===== config.mk =====
export PLATFORM = asap7
export DESIGN_NAME = uart_word_sender_flat
export DESIGN_NICKNAME = d
export VERILOG_FILES = /design/src/rtl/uart_word_sender_if.sv /design/src/rtl/uart_word_sender.sv /design/src/flat_wrapper.sv
export SDC_FILE = /design/constraint.sdc
export NUM_CORES = 1
export LEC_CHECK = 0
export BUFFER_PORTS_ARGS = -buffer_cell BUFx2_ASAP7_75t_R
export CAP_MARGIN = 20
export CORE_AREA = 2.5 2.5 9.8 11.7
export CORNER = TC
export CTS_BUF_LIST = BUFx4_ASAP7_75t_R BUFx8_ASAP7_75t_R
export DETAILED_ROUTE_END_ITERATION = 7
export DIE_AREA = 0 0 12.3 14.2
export PLACE_DENSITY_LB_ADDON = 0.2
export SYNTH_ARGS = -nofsm -noshare
export SYNTH_HDL_FRONTEND = slang
export SYNTH_SLANG_ARGS = --single-unit

===== constraint.sdc =====
# times in ps, capacitances in fF
create_clock -name clk -period 230 [get_ports clk]
set_input_delay 11.5 -clock clk [delete_from_list [all_inputs] [get_ports clk]]
set_output_delay 11.5 -clock clk [all_outputs]
set_load 2 [all_outputs]

===== src/rtl/uart_word_sender_if.sv =====
// Signal bundle between user logic, uart_word_sender and the UART transmitter.
// master = the word sender, slave = user logic plus transmitter as seen from outside.
interface uart_word_sender_if;
    logic [15:0] word_in;
    logic        send;
    logic        tx_busy;
    logic [7:0]  tx_data;
    logic        tx_wr;
    logic        tx_en;
    logic        busy;
    logic        done;
    logic        err;

    modport master (
        input  word_in, send, tx_busy,
        output tx_data, tx_wr, tx_en, busy, done, err
    );

    modport slave (
        output word_in, send, tx_busy,
        input  tx_data, tx_wr, tx_en, busy, done, err
    );
endinterface


===== src/rtl/uart_word_sender.sv =====
// Sends a latched 16-bit word to a byte-wide UART transmitter, low byte first,
// with a programmable idle gap between bytes and a watchdog on the transmitter busy rise.
module uart_word_sender #(
    parameter int GAP_CYCLES   = 16,
    parameter int BUSY_TIMEOUT = 1024
) (
    input  logic               clk,
    input  logic               reset,
    uart_word_sender_if.master bus
);
    localparam int TW = $clog2(BUSY_TIMEOUT + 1);
    localparam int GW = (GAP_CYCLES > 0) ? $clog2(GAP_CYCLES + 1) : 1;
    localparam logic [TW-1:0] TIMER_LAST = TW'(BUSY_TIMEOUT - 1);
    localparam logic [GW-1:0] GAP_LAST   = (GAP_CYCLES > 0) ? GW'(GAP_CYCLES - 1) : {GW{1'b0}};

    typedef enum logic [2:0] {
        IDLE  = 3'd0,
        WR0   = 3'd1,
        RISE0 = 3'd2,
        FALL0 = 3'd3,
        GAP   = 3'd4,
        WR1   = 3'd5,
        RISE1 = 3'd6,
        FALL1 = 3'd7
    } state_t;

    state_t        state_q, state_d;
    logic [15:0]   wreg_q, wreg_d;
    logic [TW-1:0] timer_q, timer_d;
    logic [GW-1:0] gap_q, gap_d;
    logic [7:0]    tx_data_q, tx_data_d;
    logic          tx_wr_q, tx_wr_d;
    logic          tx_en_q, tx_en_d;
    logic          busy_q, busy_d;
    logic          done_q, done_d;
    logic          err_q, err_d;
    logic [TW-1:0] timer_inc_s;
    logic [GW-1:0] gap_inc_s;

    // Saturating increments: neither counter may wrap back to zero.
    always_comb begin
        timer_inc_s = (timer_q == {TW{1'b1}}) ? timer_q : timer_q + {{(TW-1){1'b0}}, 1'b1};
        gap_inc_s   = (gap_q == {GW{1'b1}})   ? gap_q   : gap_q + {{(GW-1){1'b0}}, 1'b1};
    end

    // Next-state and registered-output logic of the transfer sequencer.
    always_comb begin
        state_d   = state_q;
        wreg_d    = wreg_q;
        timer_d   = timer_q;
        gap_d     = gap_q;
        tx_data_d = tx_data_q;
        tx_wr_d   = 1'b0;
        tx_en_d   = tx_en_q;
        busy_d    = busy_q;
        done_d    = 1'b0;
        err_d     = err_q;
        case (state_q)
            IDLE: begin
                if (bus.send) begin
                    wreg_d  = bus.word_in;
                    err_d   = 1'b0;
                    busy_d  = 1'b1;
                    tx_en_d = 1'b1;
                    state_d = WR0;
                end else begin
                    busy_d  = 1'b0;
                    tx_en_d = 1'b0;
                end
            end
            WR0, WR1: begin
                tx_data_d = (state_q == WR0) ? wreg_q[7:0] : wreg_q[15:8];
                tx_wr_d   = 1'b1;
                timer_d   = {TW{1'b0}};
                state_d   = (state_q == WR0) ? RISE0 : RISE1;
            end
            RISE0, RISE1: begin
                if (bus.tx_busy) begin
                    state_d = (state_q == RISE0) ? FALL0 : FALL1;
                end else if (timer_q == TIMER_LAST) begin
                    err_d   = 1'b1;
                    busy_d  = 1'b0;
                    tx_en_d = 1'b0;
                    state_d = IDLE;
                end else begin
                    timer_d = timer_inc_s;
                end
            end
            FALL0: begin
                // The byte boundary is the busy fall; the rise only confirms acceptance.
                if (!bus.tx_busy) begin
                    gap_d   = {GW{1'b0}};
                    state_d = (GAP_CYCLES > 0) ? GAP : WR1;
                end else begin
                    state_d = FALL0;
                end
            end
            GAP: begin
                if (gap_q == GAP_LAST) begin
                    state_d = WR1;
                end else begin
                    gap_d = gap_inc_s;
                end
            end
            FALL1: begin
                if (!bus.tx_busy) begin
                    done_d  = 1'b1;
                    busy_d  = 1'b0;
                    tx_en_d = 1'b0;
                    state_d = IDLE;
                end else begin
                    state_d = FALL1;
                end
            end
            default: begin
                busy_d  = 1'b0;
                tx_en_d = 1'b0;
                state_d = IDLE;
            end
        endcase
    end

    // State and output registers, cleared asynchronously by reset.
    always_ff @(posedge clk or posedge reset) begin
        if (reset) begin
            state_q   <= IDLE;
            wreg_q    <= 16'h0000;
            timer_q   <= {TW{1'b0}};
            gap_q     <= {GW{1'b0}};
            tx_data_q <= 8'h00;
            tx_wr_q   <= 1'b0;
            tx_en_q   <= 1'b0;
            busy_q    <= 1'b0;
            done_q    <= 1'b0;
            err_q     <= 1'b0;
        end else begin
            state_q   <= state_d;
            wreg_q    <= wreg_d;
            timer_q   <= timer_d;
            gap_q     <= gap_d;
            tx_data_q <= tx_data_d;
            tx_wr_q   <= tx_wr_d;
            tx_en_q   <= tx_en_d;
            busy_q    <= busy_d;
            done_q    <= done_d;
            err_q     <= err_d;
        end
    end

    assign bus.tx_data = tx_data_q;
    assign bus.tx_wr   = tx_wr_q;
    assign bus.tx_en   = tx_en_q;
    assign bus.busy    = busy_q;
    assign bus.done    = done_q;
    assign bus.err     = err_q;
endmodule


===== src/flat_wrapper.sv =====
// flat-port wrapper written by rule: the top's interface ports become plain ports
module uart_word_sender_flat 
#(
    parameter int GAP_CYCLES   = 16,
    parameter int BUSY_TIMEOUT = 1024
)
  (clk, reset, bus_word_in, bus_send, bus_tx_busy, bus_tx_data, bus_tx_wr, bus_tx_en, bus_busy, bus_done, bus_err);
  uart_word_sender_if bus_i ();
  input  logic clk;
  input  logic reset;
  input wire logic [$bits(bus_i.word_in)-1:0] bus_word_in;
  input wire logic [$bits(bus_i.send)-1:0] bus_send;
  input wire logic [$bits(bus_i.tx_busy)-1:0] bus_tx_busy;
  output wire logic [$bits(bus_i.tx_data)-1:0] bus_tx_data;
  output wire logic [$bits(bus_i.tx_wr)-1:0] bus_tx_wr;
  output wire logic [$bits(bus_i.tx_en)-1:0] bus_tx_en;
  output wire logic [$bits(bus_i.busy)-1:0] bus_busy;
  output wire logic [$bits(bus_i.done)-1:0] bus_done;
  output wire logic [$bits(bus_i.err)-1:0] bus_err;
  assign bus_i.word_in = bus_word_in;
  assign bus_i.send = bus_send;
  assign bus_i.tx_busy = bus_tx_busy;
  assign bus_tx_data = bus_i.tx_data;
  assign bus_tx_wr = bus_i.tx_wr;
  assign bus_tx_en = bus_i.tx_en;
  assign bus_busy = bus_i.busy;
  assign bus_done = bus_i.done;
  assign bus_err = bus_i.err;
  uart_word_sender #(.GAP_CYCLES(GAP_CYCLES), .BUSY_TIMEOUT(BUSY_TIMEOUT)) u_core (.clk(clk), .reset(reset), .bus(bus_i));
endmodule

* Yosys cells after proc, flatten, opt, wreduce, memory -nomap -nowiden
Index checks and enable logic that the tools add are counted.
** Storage, ports and cells
- Flip-flop bits (word level) :: 47
- Latch bits :: 0
- Memories kept :: 0
- Word-level logic and storage cells :: 76
- Output and inout port bits :: 13
- Memory bits (read-only) :: 0
- RAM bits :: 0
- Bits of input ports :: 20
** Cells by class
- Reductions and logical operators :: 13
- Shifts and indexed selects :: 0
- $mul :: 0
- Equal/unequal tests :: 22
- Mux-type cells :: 30
- Bitwise operators :: 0
- Add/sub/neg operators :: 2
- $lt $le $gt $ge :: 0
- Divide/modulo/power cells :: 0
** Operators by type and width (number)
- 2-to-1 mux 11 bit :: 3
- 2-to-1 mux 3 bit :: 8
- one-hot mux 11 bit (2 select lines) :: 1
- one-hot mux 3 bit (6 select lines) :: 1
- inequality test 2 bit, second input constant :: 8
- AND reduction 4 bit :: 4
- 2-to-1 mux 5 bit :: 3
- == test 3 bit, second input constant :: 4
- adder 11 x 1 -> 11 bit, second input constant :: 1
- == test 11 x 10 -> 1 bit, second input constant :: 1
- == test 11 bit, second input constant :: 1
- 2-to-1 mux 1 bit :: 10
- one-hot mux 5 bit (2 select lines) :: 1
- 2-to-1 mux 8 bit :: 1
- == test 3 x 2 -> 1 bit, second input constant :: 2
- nonzero test 2 bit :: 3
- adder 5 x 1 -> 5 bit, second input constant :: 1
- == test 5 x 4 -> 1 bit, second input constant :: 1
- == test 5 bit, second input constant :: 1
- inequality test 2 x 1 -> 1 bit, second input constant :: 2
- OR reduction 2 bit :: 2
- == test 3 x 1 -> 1 bit, second input constant :: 1
- logical NOT 3 bit :: 1
- inequality test 3 x 2 -> 1 bit, second input constant :: 1
- other kinds (5) :: 5

* Longest topological paths before layout
Gate-level depths: netlist (run 1).
- Word-level depth :: 5
- Gate-level depth with buffers :: 7
- Depth with buffers taken out :: 5

* Least setup slack after synthesis (run 1)
Ideal clock, no wire load.
- Path type :: reg2reg
- Start point :: reg u_core.timer_q[2]
- End point :: reg u_core.timer_q[5]
- Arrival time :: 245.7 ps
- Data required time :: 221.5 ps
- Setup slack :: -24.2 ps
- Stages on the path, launching flop included :: 6
- Setup time :: 8.5 ps
- Buffers on the path :: 1
- Period minus slack after synthesis :: 254.2 ps
- Path through :: DFFASRHQNx1 > OR5x1 > OR3x1 > BUFx6f > OR2x2 > OA211x2
** On the way
- Word-level cells in the longest chain between the ends :: 5
- Elaborated cells between the ends (all ways) :: 10
- Classes of those cells :: add/sub: 1; eq/ne: 4; mux: 4; reduce/logical: 1
** RTL lines
- from (decl) :: line uart_word_sender.sv:29 : logic [TW-1:0] timer_q, timer_d;
- from (signal assigned) :: line uart_word_sender.sv:128 : timer_q <= {TW{1'b0}};
- from (signal assigned) :: line uart_word_sender.sv:139 : timer_q <= timer_d;
- adder 11 x 1 -> 11 bit :: line uart_word_sender.sv:42 : timer_inc_s = (timer_q == {TW{1'b1}}) ? timer_q : timer_q + {{(TW-1){1'b0}}, 1'b1};
- 2-to-1 mux 11 bit :: line uart_word_sender.sv:42
- 2-to-1 mux 11 bit :: line uart_word_sender.sv:80 : end else if (timer_q == TIMER_LAST) begin
- 2-to-1 mux 11 bit :: line uart_word_sender.sv:78 : if (bus.tx_busy) begin
- one-hot mux 11 bit (2 select lines) :: line uart_word_sender.sv:58 : case (state_q)
Several ways; a longest one is shown, not always the timed one. The select of a mux whose other input is x is not followed.
A chain may end at the register's enable or synchronous reset.

* Worst setup path after layout (run 1)
- Start point :: reg u_core.timer_q[3]
- End point :: reg u_core.timer_q[5]
The elaborated chain is that of the path after synthesis.

==> summary.txt, run 1 <==
Outcome
  – Result of the run: finished with violations
  – Failing checks: negative setup slack

Route
  – Number of nets with antenna violations after routing: 0
  – Vias after detailed routing: 2,499
  – Residual DRC count: 0
  – Routed WL: 662 um
  – Wire length per cell: 1.51 um
  – Avg Vias per Cell: 5.72
  – Detailed-router iteration count before antenna repair: 2
  – Wire length on M4: 55 um
  – DR iter-0 viols: 49
  – Routed wire length on M3: 352 um
  – M2 wire length: 224 um

Clock network
  – CTS HTree Levels: 2
  – CTS buffer count: 5
  – Buffer depth of the longest clock path: 2
  – Clock insertion delay at the later pin of the skew report: 58 ps
  – CTS tree: built
  – Clock slew seen by the registers of the worst setup and hold paths: 27 ps
  – Sinks on Clock Net: 47
  – Master cell of the clock root buffer: BUFx4_ASAP7_75t_R

Placement
  – Dpl cell area: 41.8 um^2
  – Global placement routability congestion: 0.547
  – Buffers added on ports: 32
  – Detailed-placement wirelength estimate: 456 um
  – Total instance count after detailed placement: 389

Synth
  – Yosys warning total: 1
  – Xor/xnor cell area share of the yosys netlist: 0%
  – Count of cell types in the netlist: 30
  – Proportion of register bits with asynchronous set or reset after synthesis: 100%
  – Adder-cell share of the synthesized area: 0%
  – Synth top cells by count: 47 x DFFASRHQNx1_ASAP7_75t_R, 31 x INVx1_ASAP7_75t_R, 29 x NAND2x1_ASAP7_75t_R, 21 x OA21x2_ASAP7_75t_R, 14 x AO21x1_ASAP7_75t_R
  – Main combinational cell family by area after synthesis: simple AND/OR/NAND/NOR gates
  – Most used standard cell by instance count after synthesis: DFFASRHQNx1_ASAP7_75t_R
  – Yosys top cell by area: DFFASRHQNx1_ASAP7_75t_R
  – Dominant synthesized flop cell: DFFASRHQNx1_ASAP7_75t_R
  – Portion of synthesized cell area occupied by the leading cell type: 52.1%
  – Fraction of the mapped netlist area in compound gates: 19.6%
  – Share of the yosys chip area belonging to registers: 52.1%
  – Synth Instances: 233
  – Post-synthesis cell area: 34.2 um^2
  – Synthesized-area fraction occupied by and/or/nand/nor cells: 20.7%
  – Synth area leaders: DFFASRHQNx1_ASAP7_75t_R 52%, NAND2x1_ASAP7_75t_R 7.4%, OA21x2_ASAP7_75t_R 6.3%
  – Avg Synthesized Cell Area: 0.147 um^2
  – Flip-flop and latch count after synthesis: 47

Power
  – Leakage Power: 33.7 nW
  – Power density cells: 21,800 nW/um^2
  – Worst IR Drop VDD: 0.00459 V

Setup path
  – Required time of the worst setup path: 284 ps
  – Category of the critical setup timing path: reg -> reg
  – Cells along the critical path: OR5x1 -> OR3x2 -> OR2x2 -> OA211x2
  – Worst Path Buf+Inv: 0
  – Type of destination of the critical path: flop
  – CP max-delay cell: DFFASRHQNx1_ASAP7_75t_R
  – Critical path arrival: 287 ps
  – Kind of launch point of the worst setup path: flop
  – Largest stage delay, worst path: 65 ps
  – Max Fanout on Critical Path: 8
  – Cell family contributing the most delay on the critical path: simple AND/OR/NAND/NOR gates

Finish
  – Layout-stage area growth over the synthesis result: 34.3%
  – Number of inserted filler cells in the final layout: 361
  – Number of antenna repair diodes: 0
  – Final instance area: 45.9 um^2
  – Share of cells above drive strength 1: 43.1%
  – Fraction of the core area covered by cells at the end of the flow: 71.2%
  – Final Instance Count excl. Fillers: 437
  – Final net count: 390

Global route
  – Number of global-route vias before repair: 2,401
  – Total track usage: 4.74%
  – Global-route wire length before repair: 1090 um
  – Remaining Overflow, GRT: 0
  – Pin count of the biggest net entering global routing: 48

Floorplan
  – Core ar.: 64.5 um^2
  – Die height: 14.2 um
  – I/O pin count: 33
  – # rows: 33
  – Area of the die: 175 um^2
  – Horizontal die dimension: 12.3 um
  – Initial standard-cell utilization of the core: 53.0%

STA
  – Max-slew violation count: 0
  – Post-route setup TNS: -3.29 ps
  – Setup skew after layout: 3.99 ps
  – Unrepaired setup endpoints after global routing: true
  – Maximum clock frequency: 4290 MHz
  – Worst slew margin: 35.2%
  – Endpoints failing hold: 0
  – Minimum setup slack in the final design: -2.95 ps
  – Ratio of final minimum period to clock period: 101%
  – Final worst path period need: 233 ps
  – Actual slew at the worst max-slew pin: 207 ps
  – Setup violators final: 3

Min path
  – Worst hold path type: in -> reg

Run
  – Max-Cap Viols: 0
-- metrics by stage --
step	hold slack (ps)	total power, mW	setup slack (ps)
floorplan	18.1	0.745	-21.4
global placement	38.7	0.844	-4.31
detailed placement	38.8	0.847	-7.49
CTS	0.349	0.988	-2.31
global route	4.65	1.04	-8.48
finish	6.06	1.00	-2.95
-- cells by family after synthesis --
group | Yosys count
other | 1
flip-flops | 47
AND/OR/NAND/NOR | 77
AO/OA/AOI/OAI | 62
buffers and inverters | 46
-- cells in the final DEF (no fill, tap or decap), types with 2 or more instances in the layout --
cell type                instances
AND2x2_ASAP7_75t_R               6
AND3x1_ASAP7_75t_R               4
AND4x1_ASAP7_75t_R               4
AO21x1_ASAP7_75t_R              14
AO32x1_ASAP7_75t_R               2
AOI21x1_ASAP7_75t_R              2
BUFx2_ASAP7_75t_R               67
BUFx3_ASAP7_75t_R               25
BUFx4_ASAP7_75t_R                7
BUFx6f_ASAP7_75t_R               3
DFFASRHQNx1_ASAP7_75t_R         47
INVx1_ASAP7_75t_R               30
INVx2_ASAP7_75t_R                3
INVx3_ASAP7_75t_R                2
NAND2x1_ASAP7_75t_R             27
NAND2x2_ASAP7_75t_R              2
NOR2x1_ASAP7_75t_R               9
OA211x2_ASAP7_75t_R             12
OA21x2_ASAP7_75t_R              21
OA22x2_ASAP7_75t_R               2
OAI21x1_ASAP7_75t_R              5
OR2x2_ASAP7_75t_R                3
OR3x1_ASAP7_75t_R                8
OR4x1_ASAP7_75t_R                6
TIEHIx1_ASAP7_75t_R             47
-- final timing paths --
path / start / to / slack, ps / cells past startpoint
worst min-delay path: bus_word_in[5] / u_core.wreg_q[5] / 6 / 4
worst max register to register: u_core.timer_q[3] / u_core.timer_q[5] / -3 / 4
min in group asynchronous: reset / u_core.bus.tx_data[6] / 12 / 3
max in group asynchronous: reset / u_core.timer_q[2] / 172 / 3
worst min register to register: u_core.gap_q[4] / u_core.gap_q[4] / 60 / 1
worst max-delay path: u_core.timer_q[3] / u_core.timer_q[5] / -3 / 4
-- routing by layer --
metal | global-route usage (%) | vias to the layer above | share of wire [%]
M1 | - | 1003 | -
M2 | 8.77 | 1371 | 34
M3 | 10.4 | 102 | 53
M4 | 2.15 | 23 | 8.3
M5 | 1.67 | 0 | 4.4
M6 | 0 | 0 | 0
M7 | 0 | - | 0
-- state kept, by name (all words and copies together) (netlist names) --
name	count
u_core.state_q	3
u_core.gap_q	5
u_core.bus.err	1
u_core.bus.tx_en	1
u_core.bus.done	1
u_core.timer_q	11
u_core.wreg_q	16
u_core.bus.tx_wr	1
u_core.bus.tx_data	8
-- layout make-up --
| cell class | count | area, um^2 | area share, % |
|---|---|---|---|
| multi-input cells | 139 | 14.1 | 30.6 |
| flip-flops and latches | 47 | 17.8 | 38.8 |
| clock buffers | 6 | 0.612 | 1.33 |
| repair buffers | 97 | 7.81 | 17.0 |
| tie cells | 47 | 2.06 | 4.48 |
| inverters | 33 | 1.49 | 3.24 |
| well taps | 66 | 1.92 | 4.19 |
| clock inverters | 2 | 0.146 | 0.318 |
-- repair_timing --
action	CTS	global route
hold endpoints to repair	17	4
pin swaps	3	3
gates resized for setup	3	6
endpoints found under the setup margin	22	34
hold buffers	34	1
setup buffers	1	2
gates cloned	1	1
-- power breakdown --
group	switching, mW	internal [mW]
Sequential	0.0547	0.338
Clock	0.0767	0.0508
Combinational	0.232	0.249
Total	0.363	0.638
-- worst reg2reg max path: cells and delay by family (launching register included) --
family,cells,stage delay [ps]
DFF,1,65
AOI/OAI and AO/OA,1,34
and+or+nand+nor,3,133
No activity file was read; power rests on OpenSTA's default activity.
==> inputs of run 2 (changes only) <==
- CORE_AREA: 2.5 2.5 9.8 11.7 -> 2.5 2.5 9.6 11.6
- DIE_AREA: 0 0 12.3 14.2 -> 0 0 12.1 14.1
- clock period: 230 -> 250 ps (I/O delays scaled with it)
==> run 2 against run 1 <==
Compared with the run above: the flow now finishes without violations; via count hardly changed; register-to-register slack better by 9.8 ps; flip-flop and latch count did not move; setup slack improved by 9.8 ps; total power is 11% lower; clock-buffer cell count unchanged; non-clock buffer count shrank 9; critical path depth did not move; final cell count shrank 2.5%; sequential power fell by 7.9%; largest power group unchanged.
==> summary.txt, run 2 (same netlist as run 1, synthesis figures left out) <==
Global route
  – M3 Track Usage GR: 10.0% (-0.39 points)
  – Most used routing layer: M3
  – Pin count of the biggest net entering global routing: 48 (unchanged)
  – Global-route wire length before repair: 1060 um (-3.3%)
  – Number of global-route vias before repair: 2,331 (-2.9%)
  – M4 global-route usage: 2.22% (+0.065 points)
  – Remaining Overflow, GRT: 0 (unchanged)
  – Total track usage: 4.65% (-0.088 points)
  – M2 Usage GRT: 9.00% (+0.23 points)

Setup path
  – Type of destination of the critical path: flop
  – Beginning of the worst register-to-register path: u_core.timer_q[4]
  – Max Fanout on Critical Path: 8 (unchanged)
  – Worst R2R End: u_core.timer_q[5]
  – Reg2reg setup slack: 7 ps (+10 ps)
  – Category of the critical setup timing path: reg -> reg
  – Required time of the worst setup path: 303 ps (+19 ps)
  – Critical path arrival: 296 ps (+9 ps)
  – Kind of launch point of the worst setup path: flop
  – Length in cells of the worst reg-to-reg path: 4 (unchanged)

Floorplan
  – Area of the die: 171 um^2 (-2.3%)
  – # rows: 32 (-3.0%)
  – Initial standard-cell utilization of the core: 56.4% (+3.3 points)
  – I/O pin count: 33 (unchanged)
  – Core ar.: 60.7 um^2 (-5.9%)
  – Horizontal die dimension: 12.1 um (-1.6%)
  – Die height: 14.1 um (-0.70%)

STA
  – Setup skew after layout: 3.64 ps (-0.343 ps)
  – Minimum setup slack in the final design: 6.80 ps (+9.75 ps)
  – Worst slew margin: 39.1% (+3.9 points)
  – Maximum clock frequency: 4110 MHz (-4.2%)
  – Setup violators final: 0 (-3)
  – Unrepaired setup endpoints after global routing: false
  – Max-slew violation count: 0 (unchanged)
  – Actual slew at the worst max-slew pin: 195 ps (-12.4 ps)
  – Ratio of final minimum period to clock period: 97.3% (-4.0 points)
  – Final Hold Slack: 7.67 ps (+1.61 ps)
  – Endpoints failing hold: 0 (unchanged)
  – Final worst path period need: 243 ps (+10.2 ps)

Power
  – Leakage Power: 31.2 nW (-7.4%)
  – Switching power share of the total: 36.3% (about the same)
  – Sequential share of power: 40.6% (+1.4 points)
  – Power density cells: 20,000 nW/um^2 (-8.3%)
  – Worst IR Drop VDD: 0.00401 V (-13%)
  – Part of the total power dissipated in combinational logic: 46.3% (-1.7 points)
  – Internal power summed over all cells: 0.569 mW (-11%)
  – Net switching power figure: 0.324 mW (-11%)
  – Clock group share of total power: 13.1% (+0.4 points)

Clock network
  – Buffer depth of the longest clock path: 2 (unchanged)
  – Clock insertion delay at the later pin of the skew report: 57 ps (about the same)
  – CTS HTree Levels: 2 (unchanged)
  – Master cell of the clock root buffer: BUFx4_ASAP7_75t_R
  – Clock slew seen by the registers of the worst setup and hold paths: 27 ps (about the same)
  – CTS tree: built
  – Sinks on Clock Net: 47 (unchanged)
  – CTS buffer count: 5 (unchanged)

Finish
  – Fraction of the core area covered by cells at the end of the flow: 73.6% (+2.3 points)
  – Layout-stage area growth over the synthesis result: 30.5%
  – Final Instance Count excl. Fillers: 426 (-2.5%)
  – Final net count: 381 (-2.3%)
  – Share of cells above drive strength 1: 40.3% (-2.8 points)
  – Number of inserted filler cells in the final layout: 333 (-7.8%)
  – Final instance area: 44.6 um^2 (-2.8%)
  – Max FFs per register: 16 (unchanged)
  – Sequential cell area in the final layout: 17.8 um^2 (unchanged)
  – Commonest cells after routing, fill and taps aside: 67 x BUFx2_ASAP7_75t_R, 47 x DFFASRHQNx1_ASAP7_75t_R, 47 x TIEHIx1_ASAP7_75t_R
  – Most common library cell in the layout ignoring fill and taps: BUFx2_ASAP7_75t_R
  – Total area of multi-input combinational cells: 13.8 um^2 (-1.9%)
  – Reg with most FFs: u_core.wreg_q
  – Number of antenna repair diodes: 0 (unchanged)

Route
  – Avg Vias per Cell: 5.86 (+2.5%)
  – Residual DRC count: 0 (unchanged)
  – Number of nets with antenna violations after routing: 0 (unchanged)
  – Routed WL: 641 um (-3.2%)
  – Detailed-router iteration count before antenna repair: 4 (+2)
  – DR iter-0 viols: 45 (-8.2%)
  – Wire length per cell: 1.50 um (-0.67%)
  – Vias after detailed routing: 2,497 (-0.080%)

Placement
  – Dpl cell area: 41.2 um^2 (-1.3%)
  – Buffers added on ports: 32 (unchanged)
  – Detailed-placement wirelength estimate: 465 um (+1.8%)
  – Total instance count after detailed placement: 382 (-1.8%)
  – Global placement routability congestion: 0.553 (+1.1%)
  – Pre-CTS setup slack: 8.23 ps (+15.7 ps)

Min path
  – Worst hold path type: in -> reg
  – Source of the worst hold timing path: bus_word_in[7]
  – Number of stages on the worst hold path: 4 (unchanged)
  – Hold EP: u_core.wreg_q[7]

Run
  – Max-Cap Viols: 0 (unchanged)

Outcome
  – Result of the run: finished clean
## run 2: cell type report
cell class | count | share of cell area [%]
well taps | 64 | 4.18
multi-input cells | 139 | 30.9
tie cells | 47 | 4.61
inverters | 33 | 3.33
flip-flops and latches | 47 | 39.9
clock inverters | 2 | 0.327
clock buffers | 6 | 1.37
repair buffers | 88 | 15.3
## run 2: worst max-delay path by stage
stage / endpoint / slack (ps) / from / cells after the start
after global routing: u_core.timer_q[5] / 0.007 / u_core.timer_q[4] / 4
after global placement: u_core.timer_q[5] / 12 / u_core.state_q[1] / 4
final: u_core.timer_q[5] / 7 / u_core.timer_q[4] / 4
after CTS: u_core.timer_q[5] / 5 / u_core.timer_q[4] / 4
after floorplan: u_core.timer_q[5] / -2 / u_core.timer_q[3] / 5
after detailed placement: u_core.timer_q[5] / 8 / u_core.state_q[1] / 4
## run 2: critical path, stage by stage, from the launching register on
cell and delay (ps):
DFFASRHQNx1_ASAP7_75t_R 65, OR5x1_ASAP7_75t_R 54, OR3x1_ASAP7_75t_R 53, OR2x2_ASAP7_75t_R 32
OA211x2_ASAP7_75t_R 34
## run 2: power by group through the flow
stage	Sequential [mW]	Combinational (mW)	Clock [mW]
global placement	0.369	0.400	0
global route	0.368	0.436	0.124
CTS	0.363	0.413	0.119
floorplan	0.370	0.313	0
finish	0.362	0.413	0.117
detailed placement	0.370	0.402	0
## run 2: timing repair
item | in CTS | in global routing
setup endpoints to repair | 0 | 3
hold buffers | 35 | 0
resized for setup | 0 | 0
setup buffers | 0 | 1
hold endpoints to repair | 19 | 0
## run 2: metal layers
layer  up-vias  part of all wire (%)  routed length [um]
M7           -                     0                   0
M6           0                     0                   0
M5           0                   3.1                  20
M4          21                    11                  69
M3         130                    52                 335
M2        1361                    34                 216
M1         985                     -                   -
## run 2: metrics by stage
step | power [mW] | TNS (ps)
floorplan | 0.683 | -1.70
global placement | 0.769 | 0
detailed placement | 0.772 | 0
CTS | 0.895 | 0
global route | 0.928 | 0
finish | 0.892 | 0
==> inputs of run 3 (changes only) <==
- clock period: 250 -> 310 ps (I/O delays scaled with it)
==> run 3 against run 2 <==
Compared with the run above: die area did not move; critical path depth increased by 1; flip-flop and latch count is the same; critical path type unchanged; total power down 21%; largest power group is now registers; sequential share of layout area increased by 1.4 points; cell area is 3.5% lower; via count down 1.5%; clock-buffer cell count did not move; critical endpoint is now u_core.wreg_q[7]; global-route usage grew 0.073 points.
==> summary.txt, run 3 (same netlist as run 1, synthesis figures left out) <==
Floorplan
  – Core ar.: 60.7 um^2 (unchanged)
  – Initial standard-cell utilization of the core: 56.4% (unchanged)
  – I/O pin count: 33 (unchanged)
  – Die height: 14.1 um (unchanged)
  – # rows: 32 (unchanged)
  – Area of the die: 171 um^2 (unchanged)
  – Horizontal die dimension: 12.1 um (unchanged)

Placement
  – Buffers added on ports: 32 (unchanged)
  – Detailed-placement wirelength estimate: 457 um (-1.7%)
  – Global placement routability congestion: 0.534 (-3.5%)

Finish
  – Max FFs per register: 16 (unchanged)
  – Reg with most FFs: u_core.wreg_q
  – Share of cells above drive strength 1: 37.2% (-3.1 points)
  – Layout-stage area growth over the synthesis result: 25.9%
  – Most common library cell in the layout ignoring fill and taps: BUFx2_ASAP7_75t_R
  – Final net count: 363 (-4.7%)
  – Fraction of the core area covered by cells at the end of the flow: 71.0% (-2.6 points)
  – Commonest cells after routing, fill and taps aside: 66 x BUFx2_ASAP7_75t_R, 47 x DFFASRHQNx1_ASAP7_75t_R, 47 x TIEHIx1_ASAP7_75t_R
  – Number of antenna repair diodes: 0 (unchanged)

STA
  – Post-route setup TNS: 0 ps (unchanged)
  – Unrepaired setup endpoints after global routing: false
  – Endpoints failing hold: 0 (unchanged)
  – Worst slew margin: 38.7% (-0.39 points)
  – Actual slew at the worst max-slew pin: 196 ps (+1.24 ps)
  – Max-slew violation count: 0 (unchanged)
  – Final Hold Slack: 1.35 ps (-6.32 ps)
  – Ratio of final minimum period to clock period: 91.5% (-5.8 points)
  – Maximum clock frequency: 3520 MHz (-14%)
  – Setup skew after layout: 4.08 ps (+0.440 ps)
  – Final worst path period need: 284 ps (+40.5 ps)
  – Setup violators final: 0 (unchanged)

Setup path
  – Critical path arrival: 325 ps (+28 ps)
  – Reg2reg setup slack: 26 ps (+19 ps)
  – Max Fanout on Critical Path: 33 (+25)
  – Worst setup path start: u_core.state_q[1]
  – Kind of launch point of the worst setup path: flop
  – Beginning of the worst register-to-register path: u_core.state_q[1]
  – Required time of the worst setup path: 351 ps (+48 ps)
  – Type of destination of the critical path: flop
  – Category of the critical setup timing path: reg -> reg

Clock network
  – Resize count post-CTS: 0 (unchanged)
  – CTS buffer count: 5 (unchanged)
  – Master cell of the clock root buffer: BUFx4_ASAP7_75t_R
  – Sinks on Clock Net: 47 (unchanged)
  – Clock insertion delay at the later pin of the skew report: 59 ps (about the same)
  – CTS HTree Levels: 2 (unchanged)
  – Buffer depth of the longest clock path: 2 (unchanged)
  – CTS tree: built
  – Clock slew seen by the registers of the worst setup and hold paths: 28 ps (about the same)

Route
  – Wire length per cell: 1.57 um (+4.4%)
  – Residual DRC count: 0 (unchanged)
  – Number of nets with antenna violations after routing: 0 (unchanged)
  – Routed WL: 641 um (unchanged)
  – DR iter-0 viols: 60 (+33%)
  – Vias after detailed routing: 2,459 (-1.5%)
  – Detailed-router iteration count before antenna repair: 2 (-2)
  – Avg Vias per Cell: 6.03 (+2.8%)

Power
  – Power density cells: 16,400 nW/um^2 (-18%)
  – Worst IR Drop VDD: 0.00362 V (-9.8%)
  – Leakage Power: 28.2 nW (-9.6%)

Run
  – Max-Cap Viols: 0 (unchanged)

Global route
  – Remaining Overflow, GRT: 0 (unchanged)
  – Total track usage: 4.73% (+0.073 points)
  – Global-route wire length before repair: 1070 um (+0.95%)
  – Pin count of the biggest net entering global routing: 48 (unchanged)
  – Number of global-route vias before repair: 2,270 (-2.6%)

Outcome
  – Result of the run: finished clean

Min path
  – Worst hold path type: in -> async
==> run 3: area by class of cell <==
class / count / area [um^2]
inverter: 33 / 1.49
timing repair buffer: 70 / 5.16
tap: 64 / 1.87
fill: 335 / 17.6
clock inverter: 2 / 0.190
tie: 47 / 2.06
sequential: 47 / 17.8
clock buffer: 6 / 0.685
multi-input combinational: 139 / 13.8
==> run 3: timing repair <==
action | CTS | global route
endpoints found under the hold margin | 17 | 0
setup buffers | 0 | 0
hold buffers | 34 | 0
==> run 3: worst max-delay path, stage by stage, from the launching register on <==
cell and delay (ps):
DFFASRHQNx1_ASAP7_75t_R 91, INVx2_ASAP7_75t_R 25, OR4x1_ASAP7_75t_R 40, BUFx3_ASAP7_75t_R 46, NAND2x1_ASAP7_75t_R 27, OA21x2_ASAP7_75t_R 26
==> run 3: per-stage QoR <==
stage	total power, mW	std cells	instance area [um^2]	setup slack [ps]
floorplan	0.551	279	36.2	55.8
global placement	0.597	366	39.7	43.0
detailed placement	0.602	366	39.7	36.4
CTS	0.709	408	43.1	31.7
global route	0.735	408	43.1	20.5
finish	0.707	408	43.1	26.3
==> run 3: where the power goes <==
part / switching [mW] / total [mW] / internal [mW]
registers: 0.0527 / 0.304 / 0.251
clock network: 0.0594 / 0.103 / 0.0438
logic: 0.150 / 0.300 / 0.150
total: 0.263 / 0.707 / 0.444
==> run 3: final timing paths <==
check | end | cells past startpoint
setup / recovery | u_core.wreg_q[7] | 5
hold / removal | u_core.wreg_q[7] | 2
setup reg to reg | u_core.wreg_q[7] | 5
hold reg to reg | u_core.gap_q[4] | 1
max in group asynchronous | u_core.gap_q[0] | 2
min in group clk | u_core.wreg_q[6] | 4
==> run 3: metal layers <==
metal	global-route usage [%]	vias to the layer above	wire (um)
M7	0	-	0
M6	0	0	0
M5	1.53	0	22
M4	2.22	23	63
M3	10.1	125	334
M2	9.09	1362	220
M1	-	949	-
